--- config.mk ---
export PLATFORM = asap7
export DESIGN_NAME = uart_tx_arbiter
export DESIGN_NICKNAME = d
export VERILOG_FILES = /design/src/rtl/uart_tx_arbiter.sv
export SDC_FILE = /design/constraint.sdc
export NUM_CORES = 1
export LEC_CHECK = 0
export ABC_AREA = 1
export BUFFER_PORTS_ARGS = -buffer_cell BUFx2_ASAP7_75t_R
export CAP_MARGIN = 40
export CORE_MARGIN = 1
export CORE_UTILIZATION = 35
export CORNER = TC
export DETAILED_ROUTE_END_ITERATION = 16
export GPL_TIMING_DRIVEN = 0
export SYNTH_ARGS = -nofsm -noshare
export SYNTH_HDL_FRONTEND = slang
export SYNTH_SLANG_ARGS = --single-unit
export TNS_END_PERCENT = 100
--- constraint.sdc ---
# times in ps, capacitances in fF
create_clock -name clk -period 810 [get_ports clk]
set_input_delay 121.5 -clock clk [delete_from_list [all_inputs] [get_ports clk]]
set_output_delay 121.5 -clock clk [all_outputs]
set_load 0.5 [all_outputs]
--- src/rtl/uart_tx_arbiter.sv ---
// uart_tx_arbiter
//   Round-robin arbiter that lets three byte-stream requesters share one UART
//   transmitter. A granted requester keeps the UART until the byte flagged as
//   last has been sent, or until a byte is not acknowledged within TIMEOUT
//   cycles. A timeout drops the rest of that message.
//
// Ports
//   clk          clock, all state on the rising edge
//   reset        asynchronous reset, active low
//   req[2:0]     per-requester "byte available"
//   req_data     byte of requester i on [8i+7:8i]
//   req_last     per-requester "current byte ends the message"
//   req_ack      one-cycle pulse: requester's byte taken
//   grant        one-hot owner of the UART, 0 when idle
//   tx_data      byte to the UART
//   tx_start     one-cycle pulse: transmit tx_data
//   tx_done      one-cycle pulse from the UART: byte sent
//   busy         high whenever the arbiter is not idle
//   err_timeout  sticky timeout flag, cleared only by reset
module uart_tx_arbiter #(
    parameter int unsigned TIMEOUT = 20000
) (
    input  logic        clk,
    input  logic        reset,
    input  logic [2:0]  req,
    input  logic [23:0] req_data,
    input  logic [2:0]  req_last,
    output logic [2:0]  req_ack,
    output logic [2:0]  grant,
    output logic [7:0]  tx_data,
    output logic        tx_start,
    input  logic        tx_done,
    output logic        busy,
    output logic        err_timeout
);

    typedef enum logic [1:0] {
        IDLE = 2'd0,
        SEND = 2'd1,
        WAIT = 2'd2
    } state_e;

    localparam logic [15:0] TIMER_LAST = 16'(TIMEOUT - 1);

    state_e      state_q;
    logic [1:0]  last_grant_q;
    logic [1:0]  gidx_q;
    logic        last_q;
    logic [15:0] timer_q;
    logic [2:0]  grant_q;
    logic [2:0]  req_ack_q;
    logic [7:0]  tx_data_q;
    logic        tx_start_q;
    logic        busy_q;
    logic        err_q;

    logic [1:0]  pick_d;
    logic        pick_vld_d;
    logic [1:0]  cand_d;

    // Round robin: first requesting index searching upward modulo 3,
    // starting just after the previous owner.
    always_comb begin
        pick_d     = '0;
        pick_vld_d = 1'b0;
        cand_d     = '0;
        for (int unsigned i = 1; i <= 3; i++) begin
            cand_d = 2'((32'(last_grant_q) + i) % 3);
            if (!pick_vld_d && req[cand_d]) begin
                pick_d     = cand_d;
                pick_vld_d = 1'b1;
            end
        end
    end

    always_ff @(posedge clk or negedge reset) begin
        if (!reset) begin
            state_q      <= IDLE;
            last_grant_q <= 2'd2;
            gidx_q       <= '0;
            last_q       <= 1'b0;
            timer_q      <= '0;
            grant_q      <= '0;
            req_ack_q    <= '0;
            tx_data_q    <= '0;
            tx_start_q   <= 1'b0;
            busy_q       <= 1'b0;
            err_q        <= 1'b0;
        end else begin
            // Pulses last exactly one cycle: the first cycle of WAIT.
            tx_start_q <= 1'b0;
            req_ack_q  <= '0;
            case (state_q)
                IDLE: begin
                    if (pick_vld_d) begin
                        gidx_q  <= pick_d;
                        grant_q <= 3'b001 << pick_d;
                        busy_q  <= 1'b1;
                        state_q <= SEND;
                    end else begin
                        grant_q <= '0;
                    end
                end
                SEND: begin
                    // Owner withdrew its request: hold the lock, emit nothing.
                    if (req[gidx_q]) begin
                        tx_data_q  <= req_data[{gidx_q, 3'b000} +: 8];
                        tx_start_q <= 1'b1;
                        req_ack_q  <= grant_q;
                        last_q     <= req_last[gidx_q];
                        timer_q    <= '0;
                        state_q    <= WAIT;
                    end
                end
                WAIT: begin
                    // tx_done takes priority over a simultaneous timeout.
                    if (tx_done) begin
                        if (last_q) begin
                            last_grant_q <= gidx_q;
                            grant_q      <= '0;
                            busy_q       <= 1'b0;
                            state_q      <= IDLE;
                        end else begin
                            state_q <= SEND;
                        end
                    end else if (timer_q == TIMER_LAST) begin
                        err_q        <= 1'b1;
                        last_grant_q <= gidx_q;
                        grant_q      <= '0;
                        busy_q       <= 1'b0;
                        state_q      <= IDLE;
                    end else begin
                        timer_q <= timer_q + 16'd1;
                    end
                end
                default: begin
                    grant_q <= '0;
                    busy_q  <= 1'b0;
                    state_q <= IDLE;
                end
            endcase
        end
    end

    assign req_ack     = req_ack_q;
    assign grant       = grant_q;
    assign tx_data     = tx_data_q;
    assign tx_start    = tx_start_q;
    assign busy        = busy_q;
    assign err_timeout = err_q;

endmodule

==> qor.log, run 1 <==
[drt] DRT Wirelength 691 µm
[grt] fraction of M2 tracks used by global routing 12.88%
[sta] number of max-slew violations in the final report 0
[setup_path] Worst Path Required 847 ps
[logic_synthesis] distinct cell type count of the synthesized netlist 31
[clock_network] clock tree from TritonCTS done
[grt] GR M4 Demand/Resource 3.421%
[drt] detailed-route vias per instance 5.807
[grt] global-route wire length before repair 1165 µm
[clock_network] Setup Fix Bufs, Post-CTS 0
[setup_path] Crit-path slowest cell OAI21x1
[clock_network] clk sinks 40
[sta] number of failing setup endpoints in the final timing report 0
[outcome] run status finished, final reports clean
[layout] count of placed standard cells in the final layout, fillers left out 460
[sta] setup repair after global routing missed its margin false
[clock_network] Reg clk slew, reported paths 35 ps
[placed_design] Detailed Place HPWL 553.8 µm
[layout] utilization after layout 43.30%
[setup_path] total buffers and inverters traversed by the critical path 3
[grt] largest net degree at the start of global routing 41
[sta] number of hold violations in the final report 0
[grt] M3 layer usage reported by global route 10.92%
[sta] measured slew at the worst slew-check pin 179.1 ps
[drt] 1st-iter DRT viols 72
[drt] TritonRoute pass-1 iters 2
[drt] DRC violations left 0
[clock_network] number of buffers created by CTS 5
[placed_design] gpl congestion 0.5471
[setup_path] worst path arrival time 330 ps
[drt] antenna viol nets, final 0
[die] Core Region 106.4 µm²
[die] number of placed I/O pins 50
[setup_path] type of the worst setup path in -> reg
[sta] worst hold-check slack 54.59 ps
[power] Pleak 30.99 nW
[setup_path] Worst setup EP type flip-flop
[die] floorplan die height 12.40 µm
[die] effective utilization at floorplan 35.61%
[clock_network] source-to-sink clock delay at the later pin of the worst-skew pair 54 ps
[setup_path] delay of the slowest cell on the worst path 36 ps
[drt] routed length per instance 1.502 µm
[die] width of the die 12.40 µm
[clock_network] count of hold-fix buffers inserted at cts 0
[clock_network] maximum clock path buffer count 2
[logic_synthesis] number of instances in the synthesized netlist 288
[die] area of the die 153.8 µm²
[logic_synthesis] warnings from Yosys 1
[setup_path] launching element type of the critical path primary input
[setup_path] setup slack of the most critical reg-to-reg path 522 ps
[sta] worst setup skew after layout 5.180 ps
[sta] Worst Setup Slack, final 517.1 ps
[sta] fmax 3.414 GHz
[power] worst voltage drop across the vdd grid 1.306 mV
[setup_path] ordered list of cells on the worst path BUFx2 > INVx1 > AOI211x1 > OAI21x1 > OAI21x1 > BUFx6f > NAND2x2 > OA21x2
[layout] antenna cell count 0
[drt] total number of vias 2671
[layout] number of nets in the finished design 416
[logic_synthesis] sequential share of the synthesized area 40.03%
[logic_synthesis] post-synthesis register bit count 40
[placed_design] Port Buffers 49
[logic_synthesis] Mapped Area 37.88 µm²
[sta] Total Negative Setup Slacks 0 ps
[die] Placement Rows 38
[setup_path] Most common cell on crit path OAI21x1
[sta] worst-case headroom to the max-slew limit 44.04%
[sta] share of the clock period used by the worst path after layout 36.16%
[grt] remaining global-route overflow 0
[power] power per cell area 5326 nW/µm²
[layout] area delta synth->final 21.59%
[grt] most utilized layer in the global route result M2
[worst_hold_path] type of the worst min-delay path reg -> reg
[setup_path] highest fanout seen on the critical path 10
[clock_network] Resize count post-CTS 0
[clock_network] cell chosen for the clock root BUFx2
[placed_design] post-placement cell area 45.37 µm²
[clock_network] CTS H-tree depth 2
[placed_design] Post-Place Worst Slack 459.0 ps
[run] count of max-cap constraint violations 0
[power] overall power consumption 0.2453 mW
[placed_design] instance count after placement with tap cells included 452
[layout] Post-Layout Inst Area 46.06 µm²
[sta] Period minus WS final 292.9 ps
[grt] all-layer global routing usage 5.805%
[logic_synthesis] average footprint of a synthesized cell 0.1315 µm²
[grt] via count of the first global-routing pass 2578
[setup_path] family of cells with the greatest summed delay on the critical path compound AO/OA/AOI/OAI gates
[layout] fraction of layout cells with a size suffix above 1 30.21%
==> placed cells by master (no fill, tap or decap), drive strengths merged, types with 5 or more instances in the layout <==
master	instances
AND2	27
AND3	7
AO21	32
AO22	11
AOI21	5
BUF	64
DFFASRHQN	40
INV	45
NAND2	31
NOR2	37
OAI21	16
OAI22	5
TIEHI	40
==> state kept, by name (all words and copies together), names as in the netlist <==
| signal | count |
|---|---|
| busy | 1 |
| err_timeout | 1 |
| gidx_q | 2 |
| grant | 3 |
| last_grant_q | 2 |
| last_q | 1 |
| req_ack | 3 |
| state_q | 2 |
| timer_q | 16 |
| tx_data | 8 |
| tx_start | 1 |
==> path summary, 6_finish.rpt <==
path,startpoint,endpoint,depth (start not counted)
max,req[0],timer_q[0],8
min,err_timeout,err_timeout,1
max reg2reg,timer_q[6],timer_q[12],8
min reg2reg,err_timeout,err_timeout,1
max in group asynchronous,reset,last_grant_q[1],1
min in group asynchronous,reset,timer_q[6],1
==> metal layers <==
layer	wire length (µm)	vias to the layer above
M7	0	-
M6	0	0
M5	16	0
M4	81	16
M3	310	122
M2	282	1452
M1	-	1081
==> logic make-up after synthesis <==
| kind of cell | synth area share (%) |
|---|---|
| buf+inv | 7.005 |
| compound gates | 22.13 |
| xor+xnor | 1.694 |
| flops | 40.03 |
| other cells | 0.1155 |
| simple gates | 29.02 |
==> worst reg2reg max path: stages, from the launching register on <==
cell	delay, ps
DFFASRHQNx1	91
NAND2x1	30
NOR2x1	22
NAND2x2	19
OAI21x1	18
NOR2x1	17
INVx1	28
AO21x1	33
AOI21x1	13
==> final cells by class <==
type	count	area, µm²
Timing Repair Buffer	49	3.572
Inverter	45	2.056
Sequential cell	40	15.16
Clock buffer	8	0.6853
Multi-Input combinational cell	195	20.02
Fill cell	613	60.32
Tie cell	40	1.750
Buffer	7	0.5978
Tap cell	76	2.216
==> report_power, final <==
| group | switching (mW) | internal (mW) |
|---|---|---|
| logic | 0.0778 | 0.0600 |
| clock network | 0.0182 | 0.0128 |
| registers | 0.0107 | 0.0657 |
| total | 0.107 | 0.139 |
==> Yosys cell counts <==
master,n,area [µm²]
NOR2x2,3,0.4374
OAI22x1,5,0.7290
NOR3x2,1,0.2916
AND2x2,27,2.362
AO22x1,11,1.443
OR4x1,1,0.1021
BUFx6f,1,0.1458
AND5x1,2,0.2333
AOI221x1,1,0.2041
OA21x2,4,0.4082
OAI21x1,16,1.866
AO21x1,30,2.624
AOI22x1,1,0.1458
INVx1,39,1.706
TIEHIx1,1,0.04374
AO21x2,2,0.2041
NAND3x1,3,0.4811
OR3x1,3,0.2624
NAND2x2,4,0.5832
DFFASRHQNx1,40,15.16
BUFx3,1,0.08748
OR2x2,1,0.08748
INVx2,6,0.3499
AND4x1,2,0.2041
XOR2x2,4,0.6415
AOI211x1,1,0.1750
AOI21x1,5,0.5832
NOR2x1,34,2.974
NAND2x1,27,2.362
AND3x1,7,0.6124
BUFx2,5,0.3645
(Power assumes the default switching activity.)
==> run 2, diff against run 1 <==
--- a/config.mk
+++ b/config.mk
@@ -5,7 +5,7 @@
 export SDC_FILE = /design/constraint.sdc
 export NUM_CORES = 1
 export LEC_CHECK = 0
-export ABC_AREA = 1
+export ABC_AREA = 0
 export BUFFER_PORTS_ARGS = -buffer_cell BUFx2_ASAP7_75t_R
 export CAP_MARGIN = 40
 export CORE_MARGIN = 1
==> constraint.sdc (replaced) <==
# times in ps, capacitances in fF
create_clock -name clk -period 250 [get_ports clk]
set_input_delay 37.5 -clock clk [delete_from_list [all_inputs] [get_ports clk]]
set_output_delay 37.5 -clock clk [all_outputs]
set_load 0.5 [all_outputs]
==> run 2 against run 1 <==
Against the previous run: the flow now finishes with violations (setup timing); routed wire length is 4.6% higher; design area is 3.1% lower; clock power grew to 3.3 times the previous value; count of clock-buffer cells in the layout is 1 lower; clock skew is 1.1 ps higher; die area is 11% lower; utilization is 5.6 points higher; synthesized cell count is 16% lower; final cell count is 4.8% lower; combinational power grew to 3.3 times the previous value; critical endpoint is now timer_q[15]; highest routed layer unchanged.
==> qor.log, run 2 <==
[outcome] run status finished with violations
[outcome] violated checks setup timing
[setup_path] reg2reg path depth 6
[drt] routed length per instance 1.651 µm
[sta] Period minus WS final 299.6 ps
[power] Pleak 35.75 nW
[clock_network] clk sinks 40
[logic_synthesis] warnings from Yosys 1
[logic_synthesis] post-synthesis async set-or-reset flop share 100.0%
[grt] global-route wire length before repair 1158 µm
[grt] largest net degree at the start of global routing 41
[power] power per cell area 18060 nW/µm²
[clock_network] maximum clock path buffer count 2
[sta] number of max-slew violations in the final report 0
[die] floorplan die height 11.71 µm
[layout] area delta synth->final 35.32%
[setup_path] launching element type of the critical path flip-flop
[layout] FF/Latch Area 15.16 µm²
[logic_synthesis] share of Yosys cell area claimed by the top area cell type 45.98%
[die] number of placed I/O pins 50
[drt] total number of vias 2646
[sta] worst-case headroom to the max-slew limit 44.48%
[die] area of the die 137.1 µm²
[layout] number of nets in the finished design 401
[logic_synthesis] distinct cell type count of the synthesized netlist 32
[setup_path] worst r2r src timer_q[2]
[clock_network] CTS H-tree depth 2
[logic_synthesis] dominant cell type by area after synthesis DFFASRHQNx1
[grt] remaining global-route overflow 0
[logic_synthesis] average footprint of a synthesized cell 0.1363 µm²
[clock_network] number of buffers created by CTS 5
[placed_design] Post-Place Worst Slack -81.39 ps
[drt] 1st-iter DRT viols 52
[logic_synthesis] sequential share of the synthesized area 45.98%
[layout] Filler Cells Inserted 515
[logic_synthesis] post-synthesis register bit count 40
[drt] DRC violations left 0
[sta] fmax 3.338 GHz
[die] Core Region 91.34 µm²
[logic_synthesis] Mapped Area 32.98 µm²
[sta] Total Negative Setup Slacks -879.1 ps
[layout] number of flip-flops under the largest register name 16
[die] Placement Rows 35
[setup_path] setup slack of the most critical reg-to-reg path -50 ps
[layout] combined area of the multi-input logic cells 15.13 µm²
[grt] all-layer global routing usage 6.502%
[placed_design] Detailed Place HPWL 505.6 µm
[die] width of the die 11.71 µm
[layout] most frequent standard cell in the layout excluding fill and tap cells BUFx2
[layout] register with the highest flop count timer_q
[run] count of max-cap constraint violations 0
[sta] number of hold violations in the final report 0
[setup_path] worst reg2reg endpoint timer_q[15]
[clock_network] source-to-sink clock delay at the later pin of the worst-skew pair 54 ps
[logic_synthesis] top cells by instance count after synthesis INVx1 (45), DFFASRHQNx1 (40), AO21x1 (23)
[logic_synthesis] largest cells by area after synthesis DFFASRHQNx1 (46%), AO21x1 (6.1%), INVx1 (6.0%)
[sta] worst setup skew after layout 6.259 ps
[worst_hold_path] type of the worst min-delay path in -> async
[placed_design] gpl congestion 0.5143
[layout] highest-count cells in the layout ignoring fill and taps BUFx2 (58), INVx1 (43), DFFASRHQNx1 (40), TIEHIx1 (40), BUFx3 (26)
[clock_network] count of hold-fix buffers inserted at cts 0
[drt] detailed-route vias per instance 6.041
[layout] antenna cell count 0
[setup_path] Worst Path Required 290 ps
[setup_path] type of the worst setup path reg -> reg
[sta] setup repair after global routing missed its margin true
[clock_network] clock tree from TritonCTS done
[die] effective utilization at floorplan 36.11%
[sta] number of failing setup endpoints in the final timing report 31
[clock_network] cell chosen for the clock root BUFx2
[drt] TritonRoute pass-1 iters 3
[setup_path] highest fanout seen on the critical path 6
[sta] share of the clock period used by the worst path after layout 119.8%
[sta] measured slew at the worst slew-check pin 177.7 ps
[power] worst voltage drop across the vdd grid 4.651 mV
[placed_design] Port Buffers 49
[grt] via count of the first global-routing pass 2529
[logic_synthesis] number of instances in the synthesized netlist 242
[setup_path] worst path arrival time 340 ps
[layout] fraction of layout cells with a size suffix above 1 40.76%
[logic_synthesis] commonest register cell after synthesis DFFASRHQNx1
[clock_network] Reg clk slew, reported paths 38 ps
[setup_path] Worst setup EP type flip-flop
[drt] antenna viol nets, final 0
[drt] DRT Wirelength 723 µm
[sta] Worst Setup Slack, final -49.59 ps
[logic_synthesis] dominant cell by count in the synthesized netlist INVx1
-- run 2: worst max path at each step --
stage	from	to	slack, ps	depth (start not counted)
2_1_floorplan	timer_q[0]	timer_q[9]	-61	7
3_3_place_gp	timer_q[0]	timer_q[10]	-81	7
3_5_place_dp	timer_q[0]	timer_q[11]	-81	7
4_1_cts	timer_q[0]	timer_q[15]	-48	6
5_1_grt	timer_q[0]	timer_q[15]	-54	6
6_report	timer_q[2]	timer_q[15]	-50	6
-- run 2: power breakdown --
group | internal [mW] | switching [mW]
clock | 0.0411 | 0.0600
sequential | 0.225 | 0.0278
combinational | 0.255 | 0.197
-- run 2: final cells by class --
| cell class | instances | area share, % |
|---|---|---|
| plain buffers | 10 | 2.777 |
| tie cells | 40 | 3.920 |
| inverters | 46 | 4.737 |
| flip-flops and latches | 40 | 33.98 |
| multi-input cells | 146 | 33.91 |
| clock buffers | 7 | 1.437 |
| repair buffers | 79 | 14.67 |
| well taps | 70 | 4.574 |
-- run 2: worst max-delay path, stage by stage (launching register included) --
cell and delay, ps:
DFFASRHQNx1 69, OR5x1 49, BUFx3 25, OR3x1 39
OR5x1 52, XOR2x2 35, AND2x2 19
-- run 2: per-layer routing --
layer | part of all wire [%] | vias up | track usage, % | wire length, µm
M5 | 7.1 | 0 | 2.982 | 51
M2 | 41 | 1433 | 15.11 | 294
M7 | 0 | - | 0 | 0
M4 | 7.1 | 41 | 1.529 | 51
M1 | - | 1050 | - | -
M6 | 0 | 0 | 0 | 0
M3 | 45 | 122 | 12.35 | 325
-- run 2: through the flow --
step	hold WS, ps	instance area (µm²)	cells	power (mW)	utilization [%]
after floorplan	10.83	34.85	281	0.5362	-
after global placement	56.23	40.46	400	0.6190	44.29
after detailed placement	55.92	40.46	400	0.6210	44.29
after CTS	12.24	44.22	434	0.7967	48.41
after global routing	11.23	44.63	438	0.8402	48.86
final	9.089	44.63	438	0.8061	48.86
-- run 2: what timing repair did --
| action | CTS | global route |
|---|---|---|
| pin swaps | 15 | 6 |
| setup buffers | 24 | 5 |
| hold endpoints to repair | 0 | 0 |
| cloned | 3 | 0 |
| resized for setup | 20 | 3 |
| setup endpoints to repair | 37 | 35 |
-- run 2: logic make-up after synthesis --
group	after synthesis	synth area share, %
AOI/OAI and AO/OA	74	25.29
xor gates and xnor gates	1	0.4863
buffers and inverters	56	8.665
DFF	40	45.98
other	1	0.1326
and+or+nand+nor	70	19.45
==> run 3, diff against run 2 <==
==> constraint.sdc (replaced) <==
# times in ps, capacitances in fF
create_clock -name clk -period 288 [get_ports clk]
set_input_delay 43.2 -clock clk [delete_from_list [all_inputs] [get_ports clk]]
set_output_delay 43.2 -clock clk [all_outputs]
set_load 0.5 [all_outputs]
==> run 3 against run 2 <==
Against the previous run: the flow still finishes with violations (setup timing); via count up 0.57%; non-clock buffer count decreased by 13; clock skew shrank 0.55 ps.
==> qor.log, run 3 (synthesis results as in run 2) <==
[layout] Filler Cells Inserted 528
[power] clock share of power 16.8%
[power] worst voltage drop across the vdd grid 4.292 mV
[placed_design] instance count after placement with tap cells included 400
[sta] number of hold violations in the final report 0
[power] switching power 0.2389 mW
[sta] fmax 3.310 GHz
[sta] Worst Setup Slack, final -14.08 ps
[clock_network] number of buffers created by CTS 5
[setup_path] Most common cell on crit path OR5x1
[power] sequential group share of total power 32.6%
[setup_path] launching element type of the critical path flip-flop
[placed_design] gpl congestion 0.5169
[layout] fraction of layout cells with a size suffix above 1 38.48%
[layout] combined area of the multi-input logic cells 15.08 µm²
[outcome] violated checks setup timing
[clock_network] clk sinks 40
[sta] worst setup skew after layout 5.706 ps
[layout] FF/Latch Area 15.16 µm²
[setup_path] total buffers and inverters traversed by the critical path 1
[layout] area delta synth->final 31.30%
[sta] worst-case headroom to the max-slew limit 43.95%
[clock_network] Reg clk slew, reported paths 39 ps
[die] effective utilization at floorplan 36.11%
[sta] worst hold-check slack 14.19 ps
[setup_path] setup slack of the most critical reg-to-reg path -14 ps
[setup_path] worst r2r src timer_q[4]
[setup_path] ordered list of cells on the worst path OR5x1 > BUFx6f > OR3x1 > OR5x1 > XOR2x2 > AND2x2
[sta] setup repair after global routing missed its margin true
[drt] 1st-iter DRT viols 94
[power] net switching fraction of the power 35.53%
[power] overall power consumption 0.6725 mW
[power] power per cell area 15530 nW/µm²
[layout] count of placed standard cells in the final layout, fillers left out 426
[setup_path] Crit-path slowest cell DFFASRHQNx1
[die] area of the die 137.1 µm²
[outcome] run status finished with violations
[grt] largest net degree at the start of global routing 41
[setup_path] Worst setup EP type flip-flop
[sta] measured slew at the worst slew-check pin 179.4 ps
[layout] highest-count cells in the layout ignoring fill and taps BUFx2 (57), INVx1 (44), DFFASRHQNx1 (40), TIEHIx1 (40), AO21x1 (23)
[power] Pleak 33.14 nW
[grt] remaining global-route overflow 0
[layout] most frequent standard cell in the layout excluding fill and tap cells BUFx2
[setup_path] delay of the slowest cell on the worst path 71 ps
[clock_network] count of hold-fix buffers inserted at cts 0
[layout] antenna cell count 0
[clock_network] source-to-sink clock delay at the later pin of the worst-skew pair 55 ps
[drt] detailed-route vias per instance 6.246
[clock_network] maximum clock path buffer count 2
[drt] antenna viol nets, final 0
[die] Placement Rows 35
[sta] number of failing setup endpoints in the final timing report 16
[setup_path] worst path arrival time 345 ps
[layout] number of flip-flops under the largest register name 16
[layout] number of nets in the finished design 388
[drt] DRT Wirelength 729 µm
[setup_path] highest fanout seen on the critical path 5
[power] share of power burned in combinational logic 50.7%
[run] count of max-cap constraint violations 0
[clock_network] cell chosen for the clock root BUFx2
[clock_network] CTS H-tree depth 2
[die] Core Region 91.34 µm²
[clock_network] clock tree from TritonCTS done
[placed_design] Post-Place Worst Slack -43.15 ps
[die] width of the die 11.71 µm
[grt] global-route wire length before repair 1163 µm
[sta] share of the clock period used by the worst path after layout 104.9%
[grt] via count of the first global-routing pass 2514
[setup_path] worst reg2reg endpoint timer_q[15]
[drt] DRC violations left 0
[worst_hold_path] type of the worst min-delay path in -> async
[sta] Period minus WS final 302.1 ps
[setup_path] Worst Path Required 331 ps
[placed_design] Detailed Place HPWL 516 µm
[setup_path] family of cells with the greatest summed delay on the critical path simple AND/OR/NAND/NOR gates
[layout] register with the highest flop count timer_q
[sta] number of max-slew violations in the final report 0
[drt] routed length per instance 1.711 µm
[drt] total number of vias 2661
[drt] TritonRoute pass-1 iters 4
[placed_design] Port Buffers 49
[die] floorplan die height 11.71 µm
[die] number of placed I/O pins 50
[power] internal power summed over all cells 0.4336 mW
[setup_path] type of the worst setup path reg -> reg
[grt] all-layer global routing usage 6.571%
[setup_path] reg2reg path depth 6
[run 3: power groups by stage]
stage,clock (mW),sequential [mW],combinational [mW]
2_1_floorplan,0,0.226,0.232
3_3_place_gp,0,0.230,0.299
3_5_place_dp,0,0.231,0.301
4_1_cts,0.114,0.219,0.336
5_1_grt,0.118,0.221,0.362
6_report,0.113,0.219,0.341
[run 3: what timing repair did]
item,4_1_cts,5_1_grt
cloned,3,0
gates resized for setup,11,5
pin swaps,15,6
setup buffers,12,3
endpoints found under the setup margin,32,32
[run 3: how the worst max path moves through the flow]
stage                    start          end  slack (ps)  cells past startpoint
floorplan           timer_q[0]   timer_q[9]         -23                      7
global placement    timer_q[0]  timer_q[10]         -43                      7
detailed placement  timer_q[0]  timer_q[11]         -43                      7
CTS                 timer_q[2]  timer_q[15]         -17                      6
global route        timer_q[4]  timer_q[15]         -20                      6
finish              timer_q[4]  timer_q[15]         -14                      6
[run 3: cell type report]
class | count | area share, %
inverter | 46 | 4.747
buffer | 10 | 2.525
tie | 40 | 4.040
sequential | 40 | 35.02
timing repair buffer | 66 | 11.95
tap | 70 | 4.714
multi-input combinational | 146 | 34.81
clock buffer | 8 | 2.189
[run 3: stage by stage]
stage | area (µm²) | TNS, ps | utilization (%)
floorplan | 34.70 | -164.3 | -
global placement | 40.31 | -667.1 | 44.13
detailed placement | 40.31 | -650.5 | 44.13
CTS | 42.87 | -157.3 | 46.93
global route | 43.30 | -227.3 | 47.41
finish | 43.30 | -114.9 | 47.41
[run 3: per-layer routing]
metal	global-route usage [%]	wire length (µm)	vias up
M7	0	0	-
M6	0	0	0
M5	2.891	49	0
M4	1.705	57	44
M3	12.71	337	146
M2	14.93	285	1446
M1	-	-	1025
